<file path="config.mk">
export PLATFORM = asap7
export DESIGN_NAME = fifo_wr_arbiter
export DESIGN_NICKNAME = d
export VERILOG_FILES = /design/src/rtl/fifo_arb_pkg.sv /design/src/rtl/fifo_wr_arbiter_rr_pick.sv /design/src/rtl/fifo_wr_arbiter.sv
export SDC_FILE = /design/constraint.sdc
export NUM_CORES = 1
export LEC_CHECK = 0
export BUFFER_PORTS_ARGS = -buffer_cell BUFx2_ASAP7_75t_R
export CORE_MARGIN = 1.2
export CORE_UTILIZATION = 35
export CORNER = BC
export CTS_CLUSTER_DIAMETER = 20
export DETAILED_ROUTE_END_ITERATION = 12
export PLACE_DENSITY = 0.66
export RECOVER_POWER = 25
export REMOVE_ABC_BUFFERS = 1
export SYNTH_ARGS = -nofsm -noshare
export SYNTH_HDL_FRONTEND = slang
export SYNTH_SLANG_ARGS = --single-unit
</file>
<file path="constraint.sdc">
# times in ps, capacitances in fF
create_clock -name i_clk -period 195 [get_ports i_clk]
set_clock_uncertainty 10 [all_clocks]
set_input_delay 0 -clock i_clk [delete_from_list [all_inputs] [get_ports i_clk]]
set_output_delay 0 -clock i_clk [all_outputs]
set_load 2 [all_outputs]
</file>
<file path="src/rtl/fifo_arb_pkg.sv">
// Shared types and helpers for the FIFO write arbiter.
// Holds the two-state FSM encoding, the per-requester statistics counter width
// and the helper that sizes requester index fields.
package fifo_arb_pkg;

  typedef enum logic {
    ST_IDLE  = 1'b0,
    ST_BURST = 1'b1
  } state_t;

  localparam int STAT_W = 16;

  // A single requester still needs a one-bit index field, so never return zero
  function automatic int calc_idx_w(input int n);
    if (n > 1) return $clog2(n);
    else       return 1;
  endfunction

endpackage

</file>
<file path="src/rtl/fifo_wr_arbiter_rr_pick.sv">
// Combinational round-robin picker.
// Scans the request vector starting at i_ptr, wrapping from the top index back
// to 0, and reports the first active requester as a one-hot grant plus index.
module rr_pick
  import fifo_arb_pkg::*;
#(
  parameter int N_REQ = 4,
  parameter int IDX_W = calc_idx_w(N_REQ)
) (
  input  logic [N_REQ-1:0] i_req,
  input  logic [IDX_W-1:0] i_ptr,
  output logic [N_REQ-1:0] o_grant,
  output logic [IDX_W-1:0] o_idx,
  output logic             o_found
);

  function automatic int wrapIdx(input int ptr, input int ofs);
    return (ptr + ofs) % N_REQ;
  endfunction

  // First requester at or after the pointer wins; later candidates are masked by o_found
  always_comb begin
    o_grant = '0;
    o_idx   = '0;
    o_found = 1'b0;
    for (int i = 0; i < N_REQ; i++) begin
      if (!o_found && i_req[wrapIdx(int'(i_ptr), i)]) begin
        o_found                           = 1'b1;
        o_idx                             = IDX_W'(wrapIdx(int'(i_ptr), i));
        o_grant[wrapIdx(int'(i_ptr), i)]  = 1'b1;
      end
    end
  end

endmodule

</file>
<file path="src/rtl/fifo_wr_arbiter.sv">
// Burst-oriented write arbiter in front of a FIFO.
// Idle arbitration grants one requester round-robin when the FIFO can take a
// whole burst; the burst then streams combinationally into the FIFO until the
// requester marks last, the beat limit is hit, or its valid drops.
// Optional feature: define FIFO_ARB_STAT_EN to add o_grant_cnt, one saturating
// 16-bit burst-start counter per requester.
module fifo_wr_arbiter
  import fifo_arb_pkg::*;
#(
  parameter int WIDTH     = 8,
  parameter int N_REQ     = 4,
  parameter int BURST_LEN = 4,
  parameter int REMAIN_W  = 9,
  localparam int IDX_W    = calc_idx_w(N_REQ)
) (
  input  logic                   i_clk,
  input  logic                   i_rstn,
  input  logic [N_REQ-1:0]       i_req_valid,
  input  logic [N_REQ*WIDTH-1:0] i_req_data,
  input  logic [N_REQ-1:0]       i_req_last,
  output logic [N_REQ-1:0]       o_req_ready,
  input  logic                   i_fifo_full,
  input  logic [REMAIN_W-1:0]    i_fifo_remain,
  output logic                   o_fifo_wen,
  output logic [WIDTH-1:0]       o_fifo_wdata,
  output logic [IDX_W-1:0]       o_fifo_wid,
  output logic [N_REQ-1:0]       o_grant,
  output logic                   o_busy
`ifdef FIFO_ARB_STAT_EN
  ,
  output logic [N_REQ*STAT_W-1:0] o_grant_cnt
`endif
);

  localparam int CNT_W = $clog2(BURST_LEN + 1);

  state_t           r_state, w_stateNext;
  logic [N_REQ-1:0] r_grant, w_grantNext;
  logic [IDX_W-1:0] r_gIdx, w_gIdxNext;
  logic [IDX_W-1:0] r_rrPtr, w_rrPtrNext;
  logic [CNT_W-1:0] r_beatCnt, w_beatCntNext;

  logic [N_REQ-1:0] w_pickGrant;
  logic [IDX_W-1:0] w_pickIdx;
  logic             w_pickFound;

  logic w_arbFire, w_inBurst, w_validG, w_lastG, w_accept, w_burstEnd;

  rr_pick #(
    .N_REQ (N_REQ),
    .IDX_W (IDX_W)
  ) u_pick (
    .i_req   (i_req_valid),
    .i_ptr   (r_rrPtr),
    .o_grant (w_pickGrant),
    .o_idx   (w_pickIdx),
    .o_found (w_pickFound)
  );

  // A burst is only started when the FIFO is guaranteed room for all of it
  assign w_arbFire  = w_pickFound & ~i_fifo_full & (i_fifo_remain >= REMAIN_W'(BURST_LEN));
  assign w_inBurst  = (r_state == ST_BURST);
  assign w_validG   = i_req_valid[r_gIdx];
  assign w_lastG    = i_req_last[r_gIdx];
  assign w_accept   = w_inBurst & w_validG & ~i_fifo_full;
  assign w_burstEnd = w_inBurst &
                      (~w_validG |
                       (w_accept & (w_lastG | ((r_beatCnt + 1'b1) == CNT_W'(BURST_LEN)))));

  assign o_grant = r_grant;
  assign o_busy  = w_inBurst;

  // State, grant, owner, pointer and beat count registers
  always_ff @(posedge i_clk or negedge i_rstn) begin
    if (!i_rstn) begin
      r_state   <= ST_IDLE;
      r_grant   <= '0;
      r_gIdx    <= '0;
      r_rrPtr   <= '0;
      r_beatCnt <= '0;
    end else begin
      r_state   <= w_stateNext;
      r_grant   <= w_grantNext;
      r_gIdx    <= w_gIdxNext;
      r_rrPtr   <= w_rrPtrNext;
      r_beatCnt <= w_beatCntNext;
    end
  end

  // Next-state decode plus the combinational FIFO push path of the granted requester
  always_comb begin
    w_stateNext   = r_state;
    w_grantNext   = r_grant;
    w_gIdxNext    = r_gIdx;
    w_rrPtrNext   = r_rrPtr;
    w_beatCntNext = r_beatCnt;
    o_req_ready   = '0;
    o_fifo_wen    = 1'b0;
    o_fifo_wdata  = '0;
    o_fifo_wid    = '0;
    case (r_state)
      ST_IDLE: begin
        w_grantNext = '0;
        if (w_arbFire) begin
          w_stateNext   = ST_BURST;
          w_grantNext   = w_pickGrant;
          w_gIdxNext    = w_pickIdx;
          w_beatCntNext = '0;
        end
      end
      ST_BURST: begin
        o_req_ready[r_gIdx] = ~i_fifo_full;
        o_fifo_wen          = w_validG & ~i_fifo_full;
        o_fifo_wdata        = i_req_data[int'(r_gIdx)*WIDTH +: WIDTH];
        o_fifo_wid          = r_gIdx;
        if (w_burstEnd) begin
          w_stateNext   = ST_IDLE;
          w_grantNext   = '0;
          w_beatCntNext = '0;
          w_rrPtrNext   = (int'(r_gIdx) == N_REQ - 1) ? '0 : r_gIdx + 1'b1;
        end else if (w_accept) begin
          w_beatCntNext = r_beatCnt + 1'b1;
        end
      end
      default: begin
        w_stateNext = ST_IDLE;
        w_grantNext = '0;
      end
    endcase
  end

`ifdef FIFO_ARB_STAT_EN
  logic [STAT_W-1:0] r_grantCnt [N_REQ];

  // Count burst starts per requester, sticking at all-ones instead of wrapping
  always_ff @(posedge i_clk or negedge i_rstn) begin
    if (!i_rstn) begin
      for (int k = 0; k < N_REQ; k++) r_grantCnt[k] <= '0;
    end else if ((r_state == ST_IDLE) && w_arbFire) begin
      for (int k = 0; k < N_REQ; k++) begin
        if (w_pickGrant[k] && (r_grantCnt[k] != '1)) r_grantCnt[k] <= r_grantCnt[k] + 1'b1;
      end
    end
  end

  for (genvar g = 0; g < N_REQ; g++) begin : g_statOut
    assign o_grant_cnt[g*STAT_W +: STAT_W] = r_grantCnt[g];
  end
`endif

endmodule

</file>
Yosys cells after proc, flatten, opt, wreduce, memory -nomap -nowiden:

Cells that the tools add are included.

* flip-flop bits (word level): 12
* word-level logic and storage cells: 115

* $add $sub $neg: 5
* magnitude comparators: 11
* equality and inequality tests: 5
* shift operators: 1
* multiplexer cells: 52
* bitwise operators: 19
* reduce and logical (&&, ||, !) cells: 17

Operator list (count)
* $shiftx A32 B6 Y8: 1
* $mux W4: 7
* $mux W1: 21
* $bmux W1 S2: 6
* $lt A3 B4 Y1 const B: 3
* $mux W2: 6
* $or A4 B4 Y4: 3
* $demux W1 S2: 5
* $ge A3 B1 Y1 const B: 3
* $ge A9 B3 Y1 const B: 1
* $mux W3: 3
* $logic_and A1 B1 Y1: 8
* $mux W8: 1
* $pmux W4 S2: 1
* $and A1 B1 Y1: 7
* $lt A2 B3 Y1 const B: 2
* $pmux W3 S2: 1
* $reduce_and A2 Y1: 3
* $reduce_or A2 Y1: 3
* $add A2 B1 Y2 const B: 2
* $add A2 B2 Y2 const B: 2
* $and A4 B4 Y4: 1
* $ge A2 B1 Y1 const B: 2
* $add A3 B1 Y3 const B: 1
* 10 further kinds: 17

Depth between registers and ports, before layout:

Gate-level depths: netlist of run 1.

* depth in word-level cells: 18
* gate-level depth with buffers: 7
* depth with buffers taken out: 5

Cells and area by module:

From an unflattened synthesis of run 1, not the netlist that was laid out.

* cell total of the unflattened synthesis: 170
* area, all modules: 19.741 um2

Modules (own cells, without submodules)
* fifo_wr_arbiter: times used 1, cells each 141, area an instance 16.621 um2
* rr_pick: times used 1, cells each 29, area an instance 3.120 um2

Least setup slack after synthesis of run 1:

OpenSTA, ideal clock, no wires.

* kind: register to register
* start point: register r_gIdx[1]
* end point: register r_beatCnt[1]
* setup time: 14.7 ps
* arrival time: 172.3 ps
* required time: 170.3 ps
* slack: -2.0 ps
* cell stages (with the launch flop): 7
* buffers on the path: 1
* cells stage by stage: DFFASRHQNx1 -> BUFx6f -> AND2x2 -> AO21x1 -> AOI221x1 -> AND5x1 -> AO211x2

* longest elaborated chain between the ends: 9

RTL lines
* from (decl): line fifo_wr_arbiter.sv:39 `logic [IDX_W-1:0] r_gIdx, w_gIdxNext;`
* from (signal assigned): line fifo_wr_arbiter.sv:84 `r_gIdx <= w_gIdxNext;`
* $bmux W1 S2: line fifo_wr_arbiter.sv:63 `assign w_validG = i_req_valid[r_gIdx];`
* $mux W1 (not written as such): line fifo_wr_arbiter.sv:63
* $and A1 B1 Y1 (2 in a row): line fifo_wr_arbiter.sv:65 `assign w_accept = w_inBurst & w_validG & ~i_fifo_full;`
* $and A1 B1 Y1: line fifo_wr_arbiter.sv:68 `(w_accept & (w_lastG | ((r_beatCnt + 1'b1) == CNT_W'(BURST_LEN)))));`
* $or A1 B1 Y1: line fifo_wr_arbiter.sv:67 `(~w_validG |`
* $and A1 B1 Y1: line fifo_wr_arbiter.sv:66 `assign w_burstEnd = w_inBurst &`
* $mux W3 / $ne A3 B1 Y1 (equally long branches)
* $pmux W3 S2 / $reduce_and A2 Y1 (equally long branches)
* to (signal assigned): line fifo_wr_arbiter.sv:86 `r_beatCnt <= w_beatCntNext;`
* to (decl): line fifo_wr_arbiter.sv:41 `logic [CNT_W-1:0] r_beatCnt, w_beatCntNext;`

Several ways; a longest one is shown, not always the timed one. The select of a mux whose other input is x is not followed.
A chain may end at the register's enable or synchronous reset.

Worst setup path after layout of run 1:

Same ends and word-level chain as after synthesis.

==> metrics.yaml, run 1 <==
clock_network:
  clock_path_buffers: 2
  cts.sinks: 12
  worstSkewPairLatency_ps: 30
  clk_pin_slew_ps: 18
  cts-root-buf: "BUFx2"
  htree_num_levels: 1
  cts_buffers: 3
  cts_tree: "built"
routing:
  viasPerCell: 5.99
  drt_iter0_markers: 26
  m3_length_um: 233
  drt-m2-wl_um: 186
  ant_nets: 0
  wl_per_cell_um: 1.59
  drc: 0
  wl_m4_um: 70
  first_pass_iters: 3
  drt-total-wl_um: 518
  dr_total_vias: 1948
logic_synthesis:
  synth_cells: 165
  synth_ff_type: "DFFASRHQNx1"
  yosysSeqAreaShare_pct: 24.0
  async_flop_share_pct: 100
  avgSynthCellArea_um2: 0.115
  synth-simple-area-share_pct: 26.2
  yosys.area_share.adder_pct: 0
  synth_xor_area_share_pct: 0.846
  synth_area_um2: 19.0
  synth-seq-cells: 12
  synth_compound_area_share_pct: 38.8
  synth_comb_area_leader: "compound AO/OA/AOI/OAI gates"
  yosysUniqueCellTypes: 29
  synth_warnings: 1
sta:
  hold_viol_final: 0
  slew_viol_final: 0
  final.setup.tns_ps: -192
  period_share_pct: 107
  tightest_slew_ps: 38.0
  layout_setup_ws_ps: -14.6
  period_minus_slack_ps: 210
  setup_viol: 17
  max_freq_ghz: 4.77
  rsz0062_at_grt: "yes"
  max_slew_margin_pct: 88.1
  hold_ws_ps: 4.19
global_routing:
  grt_pass1_wl_um: 837
  first_global_vias: 1903
  grt.overflow.total: 0
  grt_max_degree: 20
  grt_usage_pct: 6.59
power_and_ir_drop:
  p_leak_nw: 18.0
  comb_power_share_pct: 81.1
  powerDensity_nw_per_um2: 37900
  vdd_ir_drop_max_mv: 8.72
  swShare_pct: 39.3
  power.sequential.fraction_pct: 12.0
  clock_power_share_pct: 6.8
  internal_power_mw: 0.687
  p_sw_mw: 0.445
floorplan:
  dieArea_um2: 95.2
  die_w_um: 9.76
  start_util_pct: 37.0
  die_h_um: 9.76
  row_count: 26
  ios: 72
  core_um2: 51.2
run:
  maxCapViolCount: 0
setup_path:
  startpoint_type: "flop"
  worstSetupEndpointType: "flop"
  critPathKind: "flop to flop"
  path_max_fanout: 7
  crit_arrival_ps: 219
  critPathRequiredTime_ps: 205
layout:
  area_growth_syn_to_layout_pct: 57.5
  nets: 326
  postLayoutCoreUtil_pct: 58.3
  antennaDiodeCount: 0
  n_fill_cell: 302
  drive_above_1_share_pct: 59.7
placed_design:
  dpl_worst_slack_ps: -2.54
  gp_congestion: 0.540
  portBuffers: 69
  hpwl_um: 419
outcome:
  status: "finished, violations left"
  violations: "setup timing"
hold_path:
  hold_class: "input pin to asynchronous set/reset pin"
per-layer routing:
metal | vias up | part of all wire [%] | GRT usage (%)
M5 | 0 | 5.4 | 2.96
M7 | - | 0 | 0
M4 | 32 | 14 | 4.15
M3 | 136 | 45 | 12.0
M6 | 0 | 0 | 0
M1 | 787 | - | -
M2 | 993 | 36 | 13.2
worst max-delay path, cell delays in order, from the launching register on:
cell and delay (ps):
DFFASRHQNx1 47, BUFx6f 20, BUFx6f 15, AND2x4 12, AO21x1 16, AOI221x1 19, BUFx6f 19, AND4x1 21
AO211x2 17
flip-flops by register name (all words and copies together) (netlist names):
register / cells
o_grant: 4
r_beatCnt: 3
r_gIdx: 2
r_rrPtr: 2
o_busy: 1
Yosys cell counts (2+ instances only):
cell type / n / share of area, %
OA211x2: 10 / 6.2
NOR2x1: 9 / 4.2
NAND2x1: 2 / 0.92
AO32x1: 5 / 3.1
INVx1: 15 / 3.5
AOI21x1: 4 / 2.5
AO22x1: 5 / 3.5
AO211x2: 2 / 2.5
AND2x2: 24 / 11
AO221x1: 2 / 1.5
BUFx6f: 2 / 1.5
BUFx3: 2 / 0.92
OR2x2: 8 / 3.7
AOI211x1: 2 / 1.8
AND3x1: 4 / 1.8
DFFASRHQNx1: 12 / 24
AO21x1: 31 / 14
OR4x1: 3 / 1.6
INVx2: 3 / 0.92
OA21x2: 3 / 1.6
BUFx2: 8 / 3.1
AND4x1: 2 / 1.1
layout by cell type, fill, tap and decap left out, types with 3 or more instances in the layout:
| master | netlist | final |
|---|---|---|
| BUFx3 | 2 | 20 |
| AOI21x1 | 4 | 4 |
| AND3x1 | 4 | 4 |
| OA21x2 | 3 | 3 |
| AO32x1 | 5 | 5 |
| AO21x1 | 31 | 30 |
| AO22x1 | 5 | 4 |
| OA211x2 | 10 | 10 |
| BUFx2 | 8 | 75 |
| AND2x4 | 1 | 10 |
| AND2x2 | 24 | 15 |
| TIEHIx1 | 1 | 12 |
| OR2x2 | 8 | 8 |
| NOR2x1 | 9 | 9 |
| INVx1 | 15 | 15 |
| BUFx6f | 2 | 11 |
| DFFASRHQNx1 | 12 | 12 |
| OR4x1 | 3 | 3 |
what timing repair did:
| action | CTS | global route |
|---|---|---|
| pin swaps | 10 | 8 |
| endpoints found under the hold margin | 20 | 0 |
| endpoints found under the setup margin | 12 | 18 |
| hold buffers | 11 | 0 |
| resized for setup | 29 | 8 |
| setup buffers | 7 | 2 |
final cells by class:
| type | instances | area [um^2] | area share (%) |
|---|---|---|---|
| Multi-Input combinational cell | 122 | 13.0 | 43.7 |
| Tie cell | 12 | 0.525 | 1.76 |
| Tap cell | 52 | 1.52 | 5.08 |
| Sequential cell | 12 | 4.55 | 15.2 |
| Inverter | 18 | 0.846 | 2.83 |
| Timing Repair Buffer | 105 | 8.98 | 30.1 |
| Clock buffer | 4 | 0.394 | 1.32 |
power by group through the flow:
| stage | clock, mW | combinational (mW) | sequential (mW) |
|---|---|---|---|
| 6_report | 0.0774 | 0.918 | 0.136 |
| 4_1_cts | 0.0777 | 0.881 | 0.136 |
| 5_1_grt | 0.0809 | 0.957 | 0.138 |
| 3_5_place_dp | 0 | 0.767 | 0.139 |
| 2_1_floorplan | 0 | 0.460 | 0.206 |
| 3_3_place_gp | 0 | 0.764 | 0.138 |
through the flow:
stage          cell area, um^2  total power [mW]  instances
6_report                  29.8              1.13        325
5_1_grt                   29.8              1.18        325
4_1_cts                   29.3              1.10        323
3_5_place_dp              26.5             0.906        301
3_3_place_gp              26.5             0.902        301
2_1_floorplan             18.4             0.666        164
cells by family (layout without fill, tap and decap cells):
kind of cell           after synthesis  after routing
AO/OA/AOI/OAI                       66             66
XOR/XNOR                             1              1
buffers and inverters               30            127
flip-flops                          12             12
other                                1             12
AND/OR/NAND/NOR                     55             55
final timing paths:
path	from	end	slack, ps	cells after the start
max	r_gIdx[1]	r_beatCnt[1]	-15	8
min	i_rstn	r_beatCnt[2]	4	5
max reg2reg	r_gIdx[1]	r_beatCnt[1]	-15	8
min reg2reg	o_grant[0]	o_grant[0]	36	2
max in group asynchronous	i_rstn	o_grant[1]	159	5
min in group i_clk	i_req_valid[1]	o_grant[1]	4	4
Power figures use the tool's default switching activity.
==> inputs of run 2 (changes only) <==
--- a/config.mk
+++ b/config.mk
@@ -6,7 +6,7 @@
 export NUM_CORES = 1
 export LEC_CHECK = 0
 export BUFFER_PORTS_ARGS = -buffer_cell BUFx2_ASAP7_75t_R
-export CORE_MARGIN = 1.2
+export CORE_MARGIN = 1
 export CORE_UTILIZATION = 35
 export CORNER = BC
 export CTS_CLUSTER_DIAMETER = 20
==> metrics.yaml, run 2 (synthesis results as in run 1) <==
outcome:
  status: "finished, violations left"
  violations: "setup timing"
floorplan:
  die_h_um: 9.36
  dieArea_um2: 87.6
  core_um2: 51.2
  row_count: 26
  start_util_pct: 37.0
  ios: 72
  die_w_um: 9.36
clock_network:
  worstSkewPairLatency_ps: 31
  cts_buffers: 3
  clock_path_buffers: 2
  cts_tree: "built"
  cts.sinks: 12
  cts-root-buf: "BUFx2"
  htree_num_levels: 1
  clk_pin_slew_ps: 18
layout:
  antennaDiodeCount: 0
  nets: 323
  drive_above_1_share_pct: 58.9
  final_common_cell: "BUFx2"
  stdcell_area_um2: 28.8
  largest_reg_flops: 4
  area_growth_syn_to_layout_pct: 52.2
  final_cell_mix: "BUFx2 (76), AO21x1 (30), BUFx3 (23)"
setup_path:
  r2r_setup_slack_ps: -7
  cp_slowest_cell: "DFFASRHQNx1"
  max_stage_delay_ps: 47
  path_max_fanout: 5
  crit_arrival_ps: 198
  crit_chain: "BUFx3 -> BUFx6f -> AND2x4 -> AO21x1 -> OR2x2 -> OA211x2 -> BUFx3"
  worstSetupEndpointType: "output port"
  critPathKind: "flop to output port"
  worst_path_most_repeated_cell: "BUFx3"
  critPathRequiredTime_ps: 185
  startpoint_type: "flop"
placed_design:
  hpwl_um: 391
  gp_congestion: 0.518
  portBuffers: 69
  place_area_um2: 26.3
power_and_ir_drop:
  p_total_mw: 1.07
  clock_power_share_pct: 7.2
  vdd_ir_drop_max_mv: 6.85
  swShare_pct: 40.4
  power.sequential.fraction_pct: 14.3
  p_sw_mw: 0.431
  p_leak_nw: 16.7
  comb_power_share_pct: 78.5
  internal_power_mw: 0.636
  powerDensity_nw_per_um2: 37000
sta:
  rsz0062_at_grt: "yes"
  max_freq_ghz: 4.82
  setup_viol: 15
  period_minus_slack_ps: 208
  hold_ws_ps: 4.86
  final.setup.tns_ps: -138
  period_share_pct: 107
  hold_viol_final: 0
  slew_viol_final: 0
  tightest_slew_ps: 62.8
  max_slew_margin_pct: 80.4
  layout_setup_ws_ps: -12.7
routing:
  drt-total-wl_um: 508
  dr_total_vias: 1911
  wl_m4_um: 62
  first_pass_iters: 3
  m3_length_um: 240
  top_layer: "M5"
  viasPerCell: 5.93
  drt_iter0_markers: 28
  drc: 0
  ant_nets: 0
  wl_per_cell_um: 1.58
  drt-m2-wl_um: 170
global_routing:
  grt_pass1_wl_um: 808
  grt_max_degree: 19
  first_global_vias: 1918
  grt_usage_pct: 7.18
  grt.overflow.total: 0
hold_path:
  hold_class: "input pin to asynchronous set/reset pin"
run:
  maxCapViolCount: 0
-- run 2: cell count changes in the layout (fill, tap and decap cells not counted), sizes merged --
cell  before  now
BUF      109  106
-- run 2: final cells by class --
cell class / count / area [um^2]
fillers: 306 / 22.3
multi-input cells: 122 / 12.8
repair buffers: 102 / 8.21
flip-flops and latches: 12 / 4.55
well taps: 52 / 1.52
inverters: 18 / 0.860
tie cells: 12 / 0.525
clock buffers: 4 / 0.394
-- run 2: critical path, delay by kind of cell (launching register included) --
family | cells | cell delay (ps)
AOI/OAI and AO/OA | 2 | 39
DFF | 1 | 47
buffers and inverters | 3 | 51
and+or+nand+nor | 2 | 28
-- run 2: power by group through the flow --
stage               clock network, mW  registers [mW]  logic (mW)
detailed placement                  0           0.154       0.739
global route                   0.0802           0.155       0.870
floorplan                           0           0.206       0.460
CTS                            0.0770           0.153       0.812
global placement                    0           0.155       0.737
finish                         0.0766           0.153       0.838
-- run 2: layer usage --
metal	global-route usage, %	up-vias
M1	-	781
M2	13.4	958
M3	14.3	129
M4	3.84	43
M5	3.62	0
M6	0	0
M7	0	-
-- run 2: what timing repair did --
item,in CTS,in global routing
endpoints found under the hold margin,20,0
endpoints found under the setup margin,17,17
pin swaps,12,9
hold buffers,11,0
resized for setup,22,4
gates cloned,1,0
setup buffers,3,2
-- run 2: worst paths after layout --
check                          startpoint         endpoint  depth (start not counted)
setup / recovery                r_gIdx[1]  o_fifo_wdata[1]                          7
hold / removal                     i_rstn     r_beatCnt[2]                          5
setup reg to reg                r_gIdx[1]       r_rrPtr[1]                          7
hold reg to reg                o_grant[2]       o_grant[2]                          2
max in group asynchronous          i_rstn       o_grant[1]                          5
min in group i_clk         i_req_valid[3]        r_gIdx[1]                          5
-- run 2: stage by stage --
step | setup WS (ps) | utilization (%) | instances
floorplan | -75.0 | - | 164
global placement | -2.40 | 51.5 | 301
detailed placement | -3.91 | 51.5 | 301
CTS | -13.9 | 55.6 | 320
global route | -17.7 | 56.4 | 322
finish | -12.7 | 56.4 | 322
